$ cat config.mk
export PLATFORM = ihp-sg13g2
export DESIGN_NAME = mash_ncnet_pipe_flat
export DESIGN_NICKNAME = d
export VERILOG_FILES = /design/src/rtl/mash_ncnet_pipe_if.sv /design/src/rtl/mash_ncnet_pipe.sv /design/src/flat_wrapper.sv
export SDC_FILE = /design/constraint.sdc
export NUM_CORES = 1
export LEC_CHECK = 0
export ABC_AREA = 1
export BUFFER_PORTS_ARGS = -buffer_cell sg13g2_buf_4
export CAP_MARGIN = 0
export CORE_AREA = 20 20 83 86
export CTS_BUF_LIST = sg13g2_buf_4
export DETAILED_ROUTE_END_ITERATION = 7
export DIE_AREA = 0 0 103 106
export SLEW_MARGIN = 20
export SYNTH_ARGS = -nofsm -noshare
export SYNTH_HDL_FRONTEND = slang
export SYNTH_SLANG_ARGS = --single-unit
$ cat constraint.sdc
create_clock -name i_clk -period 1.27 [get_ports i_clk]
set_input_delay 0.127 -clock i_clk [delete_from_list [all_inputs] [get_ports i_clk]]
set_output_delay 0.127 -clock i_clk [all_outputs]
set_load 0.05 [all_outputs]
$ cat src/rtl/mash_ncnet_pipe_if.sv
// Sample-side bus of the MASH noise-cancelling network: per-sample strobes,
// order select and carry vector in, combined signed output and valid out.
interface mash_ncnet_pipe_if #(
  parameter int P_STAGES    = 3,
  parameter int P_OUT_WIDTH = 4
);
  localparam int P_ORD_W = $clog2(P_STAGES + 1);

  logic                          i_en;
  logic                          i_clr;
  logic [P_ORD_W-1:0]            i_order;
  logic [P_STAGES-1:0]           i_carry;
  logic signed [P_OUT_WIDTH-1:0] o_y;
  logic                          o_valid;

  modport master (
    output i_en, i_clr, i_order, i_carry,
    input  o_y, o_valid
  );

  modport slave (
    input  i_en, i_clr, i_order, i_carry,
    output o_y, o_valid
  );
endinterface

$ cat src/rtl/mash_ncnet_pipe.sv
// Registered MASH noise-cancelling network: y = sum_k (1-z^-1)^(k-1) * c_k
// over P_STAGES accumulator carries, with runtime order select. The network
// is evaluated as a nested chain t_k = c_k + t_(k+1) - t_(k+1)[n-1], so each
// stage needs one difference register holding last sample's t_(k+1).
module mash_ncnet_pipe #(
  parameter int P_STAGES    = 3,
  parameter int P_OUT_WIDTH = 4
) (
  input  logic              i_clk,
  input  logic              i_rst_n,
  mash_ncnet_pipe_if.slave  bus
);

  localparam int P_ORD_W = $clog2(P_STAGES + 1);
  // diff_q[j] holds the previous t of stage j+2; at least one entry so that
  // a single-stage build still elaborates.
  localparam int P_ND    = (P_STAGES > 1) ? P_STAGES - 1 : 1;

  generate
    if (P_STAGES < 1 || P_STAGES > 6) begin : g_bad_stages
      $error("mash_ncnet_pipe: P_STAGES must be in 1..6");
    end
    if (P_OUT_WIDTH < P_STAGES + 1) begin : g_bad_width
      $error("mash_ncnet_pipe: P_OUT_WIDTH must be >= P_STAGES+1");
    end
  endgenerate

  logic [P_ORD_W-1:0]            order_eff;
  logic [P_STAGES-1:0]           carry_m;
  logic signed [P_OUT_WIDTH-1:0] t [P_STAGES];

  logic signed [P_OUT_WIDTH-1:0] diff_q [P_ND];
  logic signed [P_OUT_WIDTH-1:0] diff_d [P_ND];
  logic signed [P_OUT_WIDTH-1:0] y_q, y_d;
  logic                          valid_q, valid_d;

  // Clamp the requested order into 1..P_STAGES and mask carries above it.
  // Masked stages then feed zeros into their difference registers, so a
  // lower order takes effect without flushing.
  always_comb begin
    order_eff = bus.i_order;
    if (bus.i_order == '0) begin
      order_eff = P_ORD_W'(1);
    end else if (int'(bus.i_order) > P_STAGES) begin
      order_eff = P_ORD_W'(P_STAGES);
    end
    carry_m = '0;
    for (int k = 0; k < P_STAGES; k++) begin
      carry_m[k] = (k < int'(order_eff)) ? bus.i_carry[k] : 1'b0;
    end
  end

  // Nested differencing chain from the last stage down to the first.
  always_comb begin
    for (int k = 0; k < P_STAGES; k++) begin
      t[k] = '0;
    end
    t[P_STAGES-1] = {{(P_OUT_WIDTH-1){1'b0}}, carry_m[P_STAGES-1]};
    for (int k = P_STAGES - 2; k >= 0; k--) begin
      t[k] = {{(P_OUT_WIDTH-1){1'b0}}, carry_m[k]} + t[k+1] - diff_q[k];
    end
  end

  // Next state: clear beats enable; an enabled sample captures the chain.
  always_comb begin
    diff_d  = diff_q;
    y_d     = y_q;
    valid_d = 1'b0;
    if (bus.i_clr) begin
      for (int j = 0; j < P_ND; j++) begin
        diff_d[j] = '0;
      end
      y_d = '0;
    end else if (bus.i_en) begin
      for (int j = 0; j < P_STAGES - 1; j++) begin
        diff_d[j] = t[j+1];
      end
      y_d     = t[0];
      valid_d = 1'b1;
    end
  end

  // State registers with asynchronous active-low reset.
  always_ff @(posedge i_clk or negedge i_rst_n) begin
    if (!i_rst_n) begin
      for (int j = 0; j < P_ND; j++) begin
        diff_q[j] <= '0;
      end
      y_q     <= '0;
      valid_q <= 1'b0;
    end else begin
      diff_q  <= diff_d;
      y_q     <= y_d;
      valid_q <= valid_d;
    end
  end

  assign bus.o_y     = y_q;
  assign bus.o_valid = valid_q;

endmodule

$ cat src/flat_wrapper.sv
// flat-port wrapper written by rule: the top's interface ports become plain ports
module mash_ncnet_pipe_flat 
#(
  parameter int P_STAGES    = 3,
  parameter int P_OUT_WIDTH = 4
)
  (i_clk, i_rst_n, bus_i_en, bus_i_clr, bus_i_order, bus_i_carry, bus_o_y, bus_o_valid);
  mash_ncnet_pipe_if #(.P_STAGES(P_STAGES), .P_OUT_WIDTH(P_OUT_WIDTH)) bus_i ();
  input  logic i_clk;
  input  logic i_rst_n;
  input wire logic [$bits(bus_i.i_en)-1:0] bus_i_en;
  input wire logic [$bits(bus_i.i_clr)-1:0] bus_i_clr;
  input wire logic [$bits(bus_i.i_order)-1:0] bus_i_order;
  input wire logic [$bits(bus_i.i_carry)-1:0] bus_i_carry;
  output wire logic [$bits(bus_i.o_y)-1:0] bus_o_y;
  output wire logic [$bits(bus_i.o_valid)-1:0] bus_o_valid;
  assign bus_i.i_en = bus_i_en;
  assign bus_i.i_clr = bus_i_clr;
  assign bus_i.i_order = bus_i_order;
  assign bus_i.i_carry = bus_i_carry;
  assign bus_o_y = bus_i.o_y;
  assign bus_o_valid = bus_i.o_valid;
  mash_ncnet_pipe #(.P_STAGES(P_STAGES), .P_OUT_WIDTH(P_OUT_WIDTH)) u_core (.i_clk(i_clk), .i_rst_n(i_rst_n), .bus(bus_i));
endmodule
==> Word-level counts from Yosys, hierarchy flattened <==
Index checks and enable logic that the tools add are counted.
{ "word_totals": {"register_bits": 13, "word_cells": 23, "input_bits": 9} }
{ "classes": {"order_cmp": 3, "reduce_logical": 2, "n_mux": 10, "add_sub_neg": 4} }
{ "op_table": {"columns": ["op", "count"], "rows": [
  ["two-way mux 8 bit", 2],
  ["two-way mux 4 bit", 2],
  ["subtractor 4 bit", 2],
  ["two-way mux 1 bit", 5],
  ["adder 1 x 4 -> 4 bit", 1],
  ["less-than comparator 1 x 2 -> 1 bit, first input constant", 2],
  ["adder 1 x 1 -> 2 bit", 1],
  ["logical NOT 2 bit", 1],
  ["less-than comparator 2 bit, first input constant", 1],
  ["two-way mux 2 bit", 1],
  ["nonzero test 2 bit", 1]
]} }

==> Logic depth before layout (Yosys ltp) <==
Gate-level depths: netlist (run 1).
{ "depth": {"depth_word": 10, "mapped_depth": 11} }

==> Worst setup path after synthesis (run 1) <==
No wires, ideal clock.
{ "synth_timing": {"path_kind": "register -> register", "from": "register u_core.diff_q[0] (netlist name)", "to": "register u_core.y_q[2] (netlist: u_core.bus.o_y[2])", "n_path_buf": 0, "arrival_time_ps": 827, "setup_slack_ps": 325, "path_stages_with_launch": 10, "cell_sequence": "dfrbpq_1 > nand3_1 > nand2_2 > nand2_2 > nand2_2 > nand2_2 > a21oi_2 > or2_1 > nand2_1 > nand2_1"} }
{ "synth_between": {"elab_chain_cells": 5} }
{ "synth_rtl": {"columns": ["item", "line", "source"], "rows": [
  ["start: declaration", "mash_ncnet_pipe.sv:32", "logic signed [P_OUT_WIDTH-1:0] diff_q [P_ND];"],
  ["start signal: assignment", "mash_ncnet_pipe.sv:92", "diff_q <= diff_d;"],
  ["subtractor 4 bit", "mash_ncnet_pipe.sv:60", "t[k] = {{(P_OUT_WIDTH-1){1'b0}}, carry_m[k]} + t[k+1] - diff_q[k];"],
  ["adder 1 x 4 -> 4 bit", "mash_ncnet_pipe.sv:60", null],
  ["subtractor 4 bit", "mash_ncnet_pipe.sv:60", null],
  ["two-way mux 4 bit", "mash_ncnet_pipe.sv:74", "end else if (bus.i_en) begin"],
  ["two-way mux 4 bit", "mash_ncnet_pipe.sv:69", "if (bus.i_clr) begin"],
  ["end signal: assignment", "mash_ncnet_pipe.sv:93", "y_q <= y_d;"],
  ["end: declaration", "mash_ncnet_pipe.sv:34", "logic signed [P_OUT_WIDTH-1:0] y_q, y_d;"]
]} }
No other way between the ends. The select of a mux whose other input is x is not followed.
A chain may end at the register's enable or synchronous reset.

==> Worst setup path after layout (run 1) <==
Same ends and word-level chain as after synthesis.

==> flow_results.org, run 1 <==
** Critical path
- The largest single stage delay on the critical path is 0.21 ns.
- For the worst setup path, the data arrival time is 1.11 ns.
- The critical path is of the flip-flop to flip-flop type.
- STA puts the critical path data required time at 1.32 ns.
- Walking the worst path, the cells encountered are nand3_1 > nand2_2 > nand2_2 > nand2_2 > nand2_2 > a21oi_2 > or2_1 > nand2_1 > nand2_1.
- The cell that appears most often on the critical path is nand2_2.
- Peak fanout along the critical path :: 5
- Slowest CP cell :: nand3_1
- Type of element capturing the critical path :: flip-flop
- Startpoint Class :: flip-flop

** Yosys
- Portion of synthesized cell area occupied by the leading cell type :: 45.7%
- Number of distinct library cells after synthesis :: 17
- Sequential share of the synthesized area :: 45.7%
- Sorting the synthesized cells by area gives the leading types as dfrbpq_1, nand2_1, o21ai_1.
- The number of nets handed over by synthesis was 79.
- The most used flip-flop cell after synthesis is dfrbpq_1.
- Post-Syn Area per Cell :: 13.8 µm²
- Most area-hungry cell type in the Yosys netlist :: dfrbpq_1
- Yosys instantiated no cell more often than nand2_1.
- For this run, the number of Yosys warnings is 1.
- Gate count of the mapped netlist :: 70
- The synthesized design contains 9 register bits.
- Netlist Area Pre-Place :: 965 µm²
- By count the netlist is led by nand2_1, dfrbpq_1, inv_1.

** Global routing
- The number of global-route vias before repair came to 482.
- Entering global routing, the biggest net connects 9 pins.
- The initial antenna violation count came to 0.
- Overall Global Routing Usage :: 2.63%
- Global-route wire length before repair :: 2940 µm
- Total gr overflow :: 0

** STA
- Max-slew headroom :: 89.5%
- Clock Skew :: 0.00639 ns
- Of the available clock period, the critical path in the final layout requires 83.4%.
- The number of max-fanout violations in the final report was 0.
- # setup viols final :: 0
- The max-slew violation count was 0.
- Setup repair after global routing left no endpoint under its margin.
- Once routing completed, OpenROAD measured the worst setup slack at 0.211 ns.
- Final hold viol count :: 0
- Setup TNS after final layout :: 0 ns
- For this run, the top clock speed supported by timing is 944 MHz.
- At the pin with the least slew margin, the transition time is 0.262 ns.
- Fin crit period :: 1.06 ns

** Drt
- Number of design-rule violations left by the first detailed-router iteration :: 22
- Routed length on Metal2 :: 1050 µm
- Dividing the detail-routed via count by the number of cells gives 5.35.
- Dividing the detail-routed wire length by the instance count gives 19.9 µm.
- The pre-antenna-repair detailed-routing pass consisted of 4 iterations.
- For this run, design rule violations remaining after detail routing come to 0.
- Total length of routed Metal4 wires :: 15 µm
- Routed wire length :: 1750 µm
- Wire segments on Metal3 add up to 691 µm in the final route.
- The detailed router placed 471 vias in this run.
- Once detail routing completed, the nets flagged for antenna violations numbered 0.

** Finish
- With fillers left out, the area of the finished cells amounts to 0.00121 mm².
- In the final layout, flip-flops and latches occupy 441 µm².
- Antenna diode count :: 0
- Area occupied by multi-input gates :: 475 µm²
- Finished Layout Cells :: 88
- Area Growth Syn to Fin :: 25.4%
- The post-route netlist has 27.3% of its cells at a drive strength greater than 1.
- Final nets :: 98
- Number of inserted filler cells in the final layout :: 253

** Place
- The number of placed instances, taps included, is 84.
- Placed standard-cell area :: 0.00116 mm²
- After legalization and detailed placement, the total HPWL measured 1450 µm.
- PortBufs :: 13
- Routability-driven placement finished with a final weighted congestion of 0.471.
- OpenSTA, run right after detailed placement, puts the worst setup slack at 0.160 ns.

** Die
- Die span in x :: 103 µm
- Vertical die dimension :: 106 µm
- Full die area :: 0.0109 mm²
- Core area :: 0.00377 mm²
- Once the floorplan was initialized, standard cells occupied 25.6% of the core.
- Floorplan row count :: 16
- Number of tap instances :: 0
- Pin placement for this block handled 14 I/O pins.

** CTS
- The clock passes through at most 2 buffers.
- The tree is rooted in a buf_4.
- In this run the post-CTS setup repair buffer count came out at 0.
- Clock tree from TritonCTS :: built
- After clock tree synthesis, the clock-pin slew on the worst setup and hold paths is 0.04 ns.
- Number of H-tree branching levels :: 1
- For this design, the CTS-stage hold fixing added 0 buffers.
- Count of instances resized after the clock tree is built :: 0
- Clk sink count :: 9
- Insertion delay of the later-clocked pin in the worst-skew pair :: 0.17 ns
- TritonCTS created 3 clock buffers.

** Flow run
- Max-cap violations in this run came to 0.

** Power and ir drop
- Power density relative to cell area :: 541 mW/mm²
- IR drop worst, VDD :: 2.84 mV
- Leak pwr :: 166 nW

** Hold path
- Min-Delay Path Class :: input port to async pin

** Outcome
- The run finished with clean final reports.
-- worst max-delay path, delay by kind of cell (launching register included) --
family	cells	cell delay (ns)
DFF	1	0.20
and+or+nand+nor	8	0.65
AOI/OAI and AO/OA	1	0.09
-- per-layer routing --
layer | track usage [%] | up-vias | share of wire [%]
Metal1 | - | 264 | -
Metal2 | 7.49 | 201 | 60
Metal3 | 3.62 | 6 | 39
Metal4 | 0 | 0 | 0.86
Metal5 | 0 | - | 0
-- per-stage QoR --
stage	power (W)	hold WS, ns	utilization (%)
floorplan	0.000465	0.224	-
global placement	0.000504	0.291	30.8
detailed placement	0.000505	0.288	30.8
CTS	0.000661	0.120	32.1
global route	0.000680	0.115	32.1
finish	0.000654	0.126	32.1
-- path summary, 6_finish.rpt --
kind,slack [ns],from,end,cells past startpoint
setup / recovery,0.21,u_core.diff_q[0]$_DFFE_PN0P_,u_core.bus.o_y[2]$_DFFE_PN0P_,9
hold / removal,0.13,i_rst_n,u_core.diff_q[0]$_DFFE_PN0P_,1
setup reg to reg,0.21,u_core.diff_q[0]$_DFFE_PN0P_,u_core.bus.o_y[2]$_DFFE_PN0P_,9
hold reg to reg,0.30,u_core.bus.o_y[2]$_DFFE_PN0P_,u_core.bus.o_y[2]$_DFFE_PN0P_,2
max in group asynchronous,0.84,i_rst_n,u_core.bus.o_y[0]$_DFFE_PN0P_,2
min in group i_clk,0.16,bus_i_clr,u_core.bus.o_valid$_DFF_PN0_,2
-- power breakdown --
group	internal [W]	total (W)	switching, W
sequential	0.000400	0.000405	0.00000480
clock	0.0000889	0.000154	0.0000650
combinational	0.0000407	0.0000954	0.0000547
total	0.000530	0.000654	0.000125
-- flip-flops by register name, summed over array words and instances, names as in the netlist --
| signal | flops |
|---|---|
| u_core.diff_q | 4 |
| u_core.bus.o_y | 4 |
| u_core.bus.o_valid | 1 |
-- placed cells by master, fill, tap and decap left out --
cell type,count
nand3_1,6
buf_4,16
nor2_1,2
o21ai_1,7
nand2b_1,3
nand3b_1,1
xnor2_1,2
nor2_2,2
inv_1,10
nand2_2,4
nor2b_2,1
a21oi_1,2
nor2b_1,1
or2_1,1
dfrbpq_1,9
buf_1,1
nand2_1,18
a21oi_2,1
xor2_1,1
-- cell families after synthesis --
kind of cell | Yosys count | share of synthesized area, %
AOI/OAI and AO/OA | 10 | 9.96
xor gates and xnor gates | 3 | 4.51
buffers and inverters | 9 | 5.08
DFF | 9 | 45.7
and+or+nand+nor | 39 | 34.8
-- cell type report --
type / count / share of cell area (%)
sequential: 9 / 36.4
timing repair buffer: 14 / 16.2
inverter: 9 / 4.05
multi-input combinational: 52 / 39.3
clock buffer: 3 / 3.60
clock inverter: 1 / 0.450
Power figures use the tool's default switching activity.
==> run 2: changes to the inputs <==
Clock period 1.27 ns to 1.1 ns, I/O delays scaled along.
==> run 2 against run 1 <==
  * Fmax rose by 7.7%
  * Largest power group unchanged
  * Sequential share of layout area fell by 0.97 points
  * Routed wire length rose by 7.4%
  * Clock skew fell by 0.0061 ns
  * Die area did not move
  * Critical path type unchanged
==> flow_results.org, run 2 (synthesized netlist as in run 1, its figures left out) <==
** Outcome
- Status :: finished clean

** Drt
- The detail route stage leaves a number of antenna-violating nets equal to 0.
- The routed layout has 491 vias.
- After detailed routing, the average wire length per cell comes to 20.4 µm.
- Remaining design rule violation count :: 0
- First-pass iteration count of the detailed router :: 4
- Routed wire length :: 1880 µm
- Via density per instance :: 5.34
- Number of design-rule violations left by the first detailed-router iteration :: 43

** Power and ir drop
- IR drop worst, VDD :: 2.16 mV
- For this design the ratio of total power to cell area is 610 mW/mm².
- Summed over all cells, the static leakage comes to 165 nW.

** Critical path
- Count of buffer and inverter cells on the critical path :: 2
- In this run the number of cells on the critical path is 11.
- The largest single stage delay on the critical path is 0.19 ns.
- In this run the worst path has a maximum fanout of 3.
- Worst EP arrival :: 1.04 ns
- The signal on the critical path passes through inv_1 > nand3_1 > nand2_2 > nand2_2 > nand2_2 > nand2_2 > buf_1 > nand2b_1 > nand2_1 > nand3_1 > nand2_1.
- Type of element capturing the critical path :: flip-flop
- For the worst flop-to-flop path, the logic depth is 11.
- The critical path in this run is classified as flip-flop to flip-flop.
- The most numerous cell type found on the critical path is nand2_2.
- Startpoint Class :: flip-flop
- In this design, the largest share of critical-path delay is due to simple AND/OR/NAND/NOR gates.
- Slowest CP cell :: dfrbpq_2
- Req. time, crit path :: 1.15 ns

** Place
- Summed over all nets, the half-perimeter wirelength after detailed placement is 1520 µm.
- In this run, placement finished with an instance count of 85.
- Buffers placed on the I/O ports in this run total 13.
- Placer's final routability congestion estimate :: 0.471

** Global routing
- Overall Global Routing Usage :: 2.74%
- Entering global routing, the biggest net connects 9 pins.
- For this run, global-route usage on Metal4 was measured as 0%.
- Total gr overflow :: 0
- The initial antenna violation count came to 0.
- Vias in the first global route :: 515
- Global-route wire length before repair :: 3170 µm
- Layer carrying the most global-route usage :: Metal2
- For this run, global-route usage on Metal3 was measured as 3.62%.
- For this run, global-route usage on Metal2 was measured as 8.00%.

** Die
- Number of tap instances :: 0
- Core area :: 0.00377 mm²
- The floorplan step defined a die boundary enclosing 0.0109 mm².
- In this run the count of I/O pins placed on the die edge is 14.
- Die span in x :: 103 µm
- Vertical die dimension :: 106 µm
- Floorplan row count :: 16
- Starting Density :: 25.6%

** STA
- The number of max-fanout violations in the final report was 0.
- Max-slew headroom :: 89.3%
- For the pin with the worst max-slew slack, the measured transition is 0.269 ns.
- Final slew viol count :: 0
- Setup violations remaining at the end of the flow were counted as 0.
- Final hold viol count :: 0
- Counting I/O delays and the setup requirement, the final critical path takes 0.983 ns.
- Setup repair after global routing missed its margin :: no
- Of the available clock period, the critical path in the final layout requires 89.4%.
- Clock Skew :: 0.000241 ns
- Worst hold slack :: 0.110 ns
- Static timing analysis puts the maximum clock frequency at 1020 MHz.
- Setup TNS after final layout :: 0 ns

** CTS
- Insertion delay of the later-clocked pin in the worst-skew pair :: 0.17 ns
- The root buffer cell chosen for the clock tree is buf_4.
- For this design, the sink count on the clock tree is 9.
- Number of buffers created by CTS :: 3
- Counting along the longest clock path gives a buffer depth of 2.
- Number of H-tree branching levels :: 1
- Clock tree from TritonCTS :: built
- After clock tree synthesis, the clock-pin slew on the worst setup and hold paths is 0.04 ns.

** Finish
- Leading cell type in the layout, fill and taps excluded :: nand2_1
- Area occupied by multi-input gates :: 475 µm²
- The top cell types in the final layout, fill and taps aside, are nand2_1, buf_4, inv_1, dfrbpq_1, o21ai_1.
- For this run, the post-layout net count is 102.
- The post-route netlist has 28.3% of its cells at a drive strength greater than 1.
- Antenna diode count :: 0
- Sequential Area :: 443 µm²
- Excluding fillers, the count of instances in the completed layout stands at 92.
- From synthesis to final layout, the design area changed by 29.3%.
- Number of inserted filler cells in the final layout :: 247

** Flow run
- Count of max-cap constraint violations :: 0

** Hold path
- The tightest min-delay check is of the input port to async pin type.
-- run 2: cell count changes in the layout (fill, tap and decap cells not counted) --
cell      previous run  this run
buf_1                1         4
buf_4               16        17
dfrbpq_1             9         8
dfrbpq_2             0         1
-- run 2: timing repair --
item,4_1_cts,5_1_grt
hold buffers,0,0
setup buffers,0,3
gates resized for setup,0,1
endpoints found under the setup margin,0,3
-- run 2: cell type report --
type / instances / area share, %
Multi-Input combinational cell: 52 / 38.1
Clock inverter: 1 / 0.436
Timing Repair Buffer: 18 / 18.6
Inverter: 9 / 3.92
Sequential cell: 9 / 35.5
Clock buffer: 3 / 3.49
-- run 2: path summary, 6_finish.rpt --
path                                               start                             to  slack [ns]
max                         u_core.diff_q[0]$_DFFE_PN0P_  u_core.bus.o_y[1]$_DFFE_PN0P_        0.12
min                                              i_rst_n   u_core.diff_q[0]$_DFFE_PN0P_        0.11
max reg2reg                 u_core.diff_q[0]$_DFFE_PN0P_  u_core.bus.o_y[1]$_DFFE_PN0P_        0.12
min reg2reg                u_core.bus.o_y[3]$_DFFE_PN0P_  u_core.bus.o_y[3]$_DFFE_PN0P_        0.30
max in group asynchronous                        i_rst_n  u_core.bus.o_y[3]$_DFFE_PN0P_        0.69
min in group i_clk                             bus_i_clr   u_core.bus.o_valid$_DFF_PN0_        0.15
-- run 2: power by group --
part | internal, W | switching [W]
sequential | 0.000462 | 0.00000582
combinational | 0.0000489 | 0.0000649
clock | 0.000103 | 0.0000762
-- run 2: routing by layer --
layer	wire [µm]	part of all wire, %	vias up
Metal4	7	0.37	0
Metal3	750	40	2
Metal2	1120	60	215
Metal5	0	0	-
Metal1	-	-	274
-- run 2: through the flow --
step | setup WS, ns | power (W) | utilization, % | cell area [µm²]
2_1_floorplan | 0.155 | 0.000537 | - | 965
3_3_place_gp | 0.0158 | 0.000583 | 31.0 | 1170
3_5_place_dp | -0.0215 | 0.000586 | 31.0 | 1170
4_1_cts | 0.0197 | 0.000768 | 32.3 | 1220
5_1_grt | 0.00341 | 0.000799 | 33.1 | 1250
6_report | 0.117 | 0.000761 | 33.1 | 1250
==> run 3: changes to the inputs <==
Settings changed: PLACE_DENSITY from default to 0.5.
==> run 3 against run 2 <==
  * Die area unchanged
  * Non-clock buffer count increased by 6
  * Sequential share of layout area decreased by 1.4 points
  * Fmax decreased by 7.8%
  * First-iteration DRC count decreased by 19%
  * Global-route usage unchanged
  * Largest power group unchanged
  * Total power about the same
  * Critical path type unchanged
==> flow_results.org, run 3 (synthesized netlist as in run 1, its figures left out) <==
** Drt
- Via density per instance :: 5.33
- In the routed design, unresolved DRC markers number 0.
- Across all layers, the routed design uses 522 vias.
- After the first detailed-routing iteration, the DRC count stood at 35.
- After detailed routing, the total wire length is 1910 µm.
- Number of antenna-violating nets in the routed design :: 0
- First-pass iteration count of the detailed router :: 4
- Dividing the detail-routed wire length by the instance count gives 19.5 µm.

** STA
- Dividing the final minimum period by the clock period gives 96.9%.
- Setup violations remaining at the end of the flow were counted as 0.
- Measured against its own limit, the worst slew margin works out to 89.9%.
- Worst hold slack :: 0.128 ns
- For the final routed database, the setup TNS stands at 0 ns.
- Setup repair after global routing could not meet its margin everywhere.
- Between clock sinks in the finished design, the worst skew comes to 0.000345 ns.
- The number of hold violations in the final report is 0.
- Fin crit period :: 1.07 ns
- Max-fanout violation count :: 0
- Based on the critical path, the design can be clocked at up to 938 MHz.
- Slew of the pin with the lowest slew margin :: 0.253 ns
- Final slew viol count :: 0

** Global routing
- Global routing finished with a remaining overflow of 0.
- Entering global routing, the biggest net connects 7 pins.
- The first global-routing pass estimated 3230 µm of wire.
- The number of global-route vias before repair is 568.
- The initial antenna violation count came to 0.
- Overall Global Routing Usage :: 2.74%

** Flow run
- Count of max-cap constraint violations :: 0

** CTS
- Clk sink count :: 9
- Insertion delay of the later-clocked pin in the worst-skew pair :: 0.16 ns
- Number of buffers created by CTS :: 3
- TritonCTS built the clock tree.
- After clock tree synthesis, the clock-pin slew on the worst setup and hold paths is 0.04 ns.
- Number of H-tree branching levels :: 1
- The clock passes through at most 2 buffers.
- Clock root buffer master :: buf_4

** Finish
- The post-route netlist has 30.6% of its cells at a drive strength greater than 1.
- After filler insertion, the fill cell instance count of the layout stands at 264.
- The top cell types in the final layout, fill and taps aside, are nand2_1, buf_4, buf_1, inv_1, dfrbpq_1.
- Compared with the post-synthesis result, the final layout area differs by 34.8%.
- Antenna diode count :: 0
- After routing the design area is 0.00130 mm².
- Final nets :: 108

** Hold path
- Min-Delay Path Class :: input port to async pin

** Die
- Number of I/O pins :: 14
- Core area :: 0.00377 mm²
- Row generation in the floorplan step produced 16 rows.
- From left edge to right edge, the die measures 103 µm.
- Number of tap instances :: 0
- The initial utilization of the core area, before any placement, comes to 25.6%.
- Full die area :: 0.0109 mm²
- Vertical die dimension :: 106 µm

** Critical path
- R2R depth :: 8
- Type of element capturing the critical path :: flip-flop
- Startpoint Class :: flip-flop
- Data arrives at the worst endpoint at 1.11 ns.
- Req. time, crit path :: 1.15 ns
- Along the worst path, the maximum fanout reaches 4.
- The worst setup path is of the flip-flop to flip-flop kind.

** Place
- During placement, the flow inserted port buffers numbering 13.
- Routability-driven placement finished with a final weighted congestion of 0.503.
- Placed standard-cell area :: 0.00118 mm²
- Detailed Place HPWL :: 1550 µm

** Power and ir drop
- IR analysis of the VDD net gives a maximum drop of 3.92 mV.
- For this design the static power due to leakage is 159 nW.
- Power density relative to cell area :: 585 mW/mm²

** Outcome
- The flow ran to the end, and the final reports show no timing, DRC or antenna violations.
## run 3: cell types whose count changed in the layout (fill, tap and decap cells not counted)
cell	change
a21oi_1	-1
a21oi_2	+1
buf_1	+6
buf_2	+1
buf_4	-1
inv_1	-1
inv_2	+1
nand2_1	-2
nand2_2	+2
## run 3: worst paths after layout
check                                                   start                            end  slack (ns)
worst max-delay path             u_core.diff_q[0]$_DFFE_PN0P_  u_core.bus.o_y[3]$_DFFE_PN0P_        0.03
worst min-delay path                                  i_rst_n   u_core.diff_q[0]$_DFFE_PN0P_        0.13
worst max register to register   u_core.diff_q[0]$_DFFE_PN0P_  u_core.bus.o_y[3]$_DFFE_PN0P_        0.03
worst min register to register  u_core.bus.o_y[1]$_DFFE_PN0P_  u_core.bus.o_y[1]$_DFFE_PN0P_        0.30
max in group asynchronous                             i_rst_n  u_core.bus.o_y[1]$_DFFE_PN0P_        0.74
min in group i_clk                             bus_i_order[0]   u_core.diff_q[0]$_DFFE_PN0P_        0.17
## run 3: what timing repair did
item	4_1_cts	5_1_grt
setup buffers	4	3
hold buffers	0	0
endpoints found under the setup margin	1	3
gates resized for setup	0	6
pin swaps	1	5
## run 3: metal layers
layer	wire length (µm)	part of all wire [%]	vias up	GRT usage, %
Metal3	868	45	6	4.28
Metal2	1030	54	231	7.08
Metal5	0	0	-	0
Metal4	12	0.63	0	0
Metal1	-	-	285	-
## run 3: critical path, cell delays in order, from the launching register on
cell      delay [ns]
dfrbpq_2        0.20
nand3_1         0.16
buf_2           0.13
xor2_1          0.10
nand2b_1        0.11
buf_1           0.09
inv_2           0.03
o21ai_1         0.09
o21ai_1         0.06
## run 3: cell type report
| type | instances | area [µm²] | share of cell area, % |
|---|---|---|---|
| Timing Repair Buffer | 24 | 270 | 20.8 |
| Clock buffer | 3 | 43.5 | 3.35 |
| Sequential cell | 9 | 443 | 34.0 |
| Clock inverter | 1 | 5.44 | 0.418 |
| Inverter | 9 | 50.8 | 3.91 |
| Multi-Input combinational cell | 52 | 488 | 37.5 |
## run 3: through the flow
stage	util (%)	instances	power, W	setup slack, ns
after floorplan	-	70	0.000537	0.155
after global placement	31.3	87	0.000586	-0.0234
after detailed placement	31.3	87	0.000587	-0.0735
after CTS	33.4	95	0.000762	0.0264
after global routing	34.5	98	0.000793	-0.0379
final	34.5	98	0.000761	0.0340
## run 3: power by group
group,switching (W),internal (W)
clock network,0.0000720,0.000103
registers,0.00000592,0.000462
logic,0.0000668,0.0000515
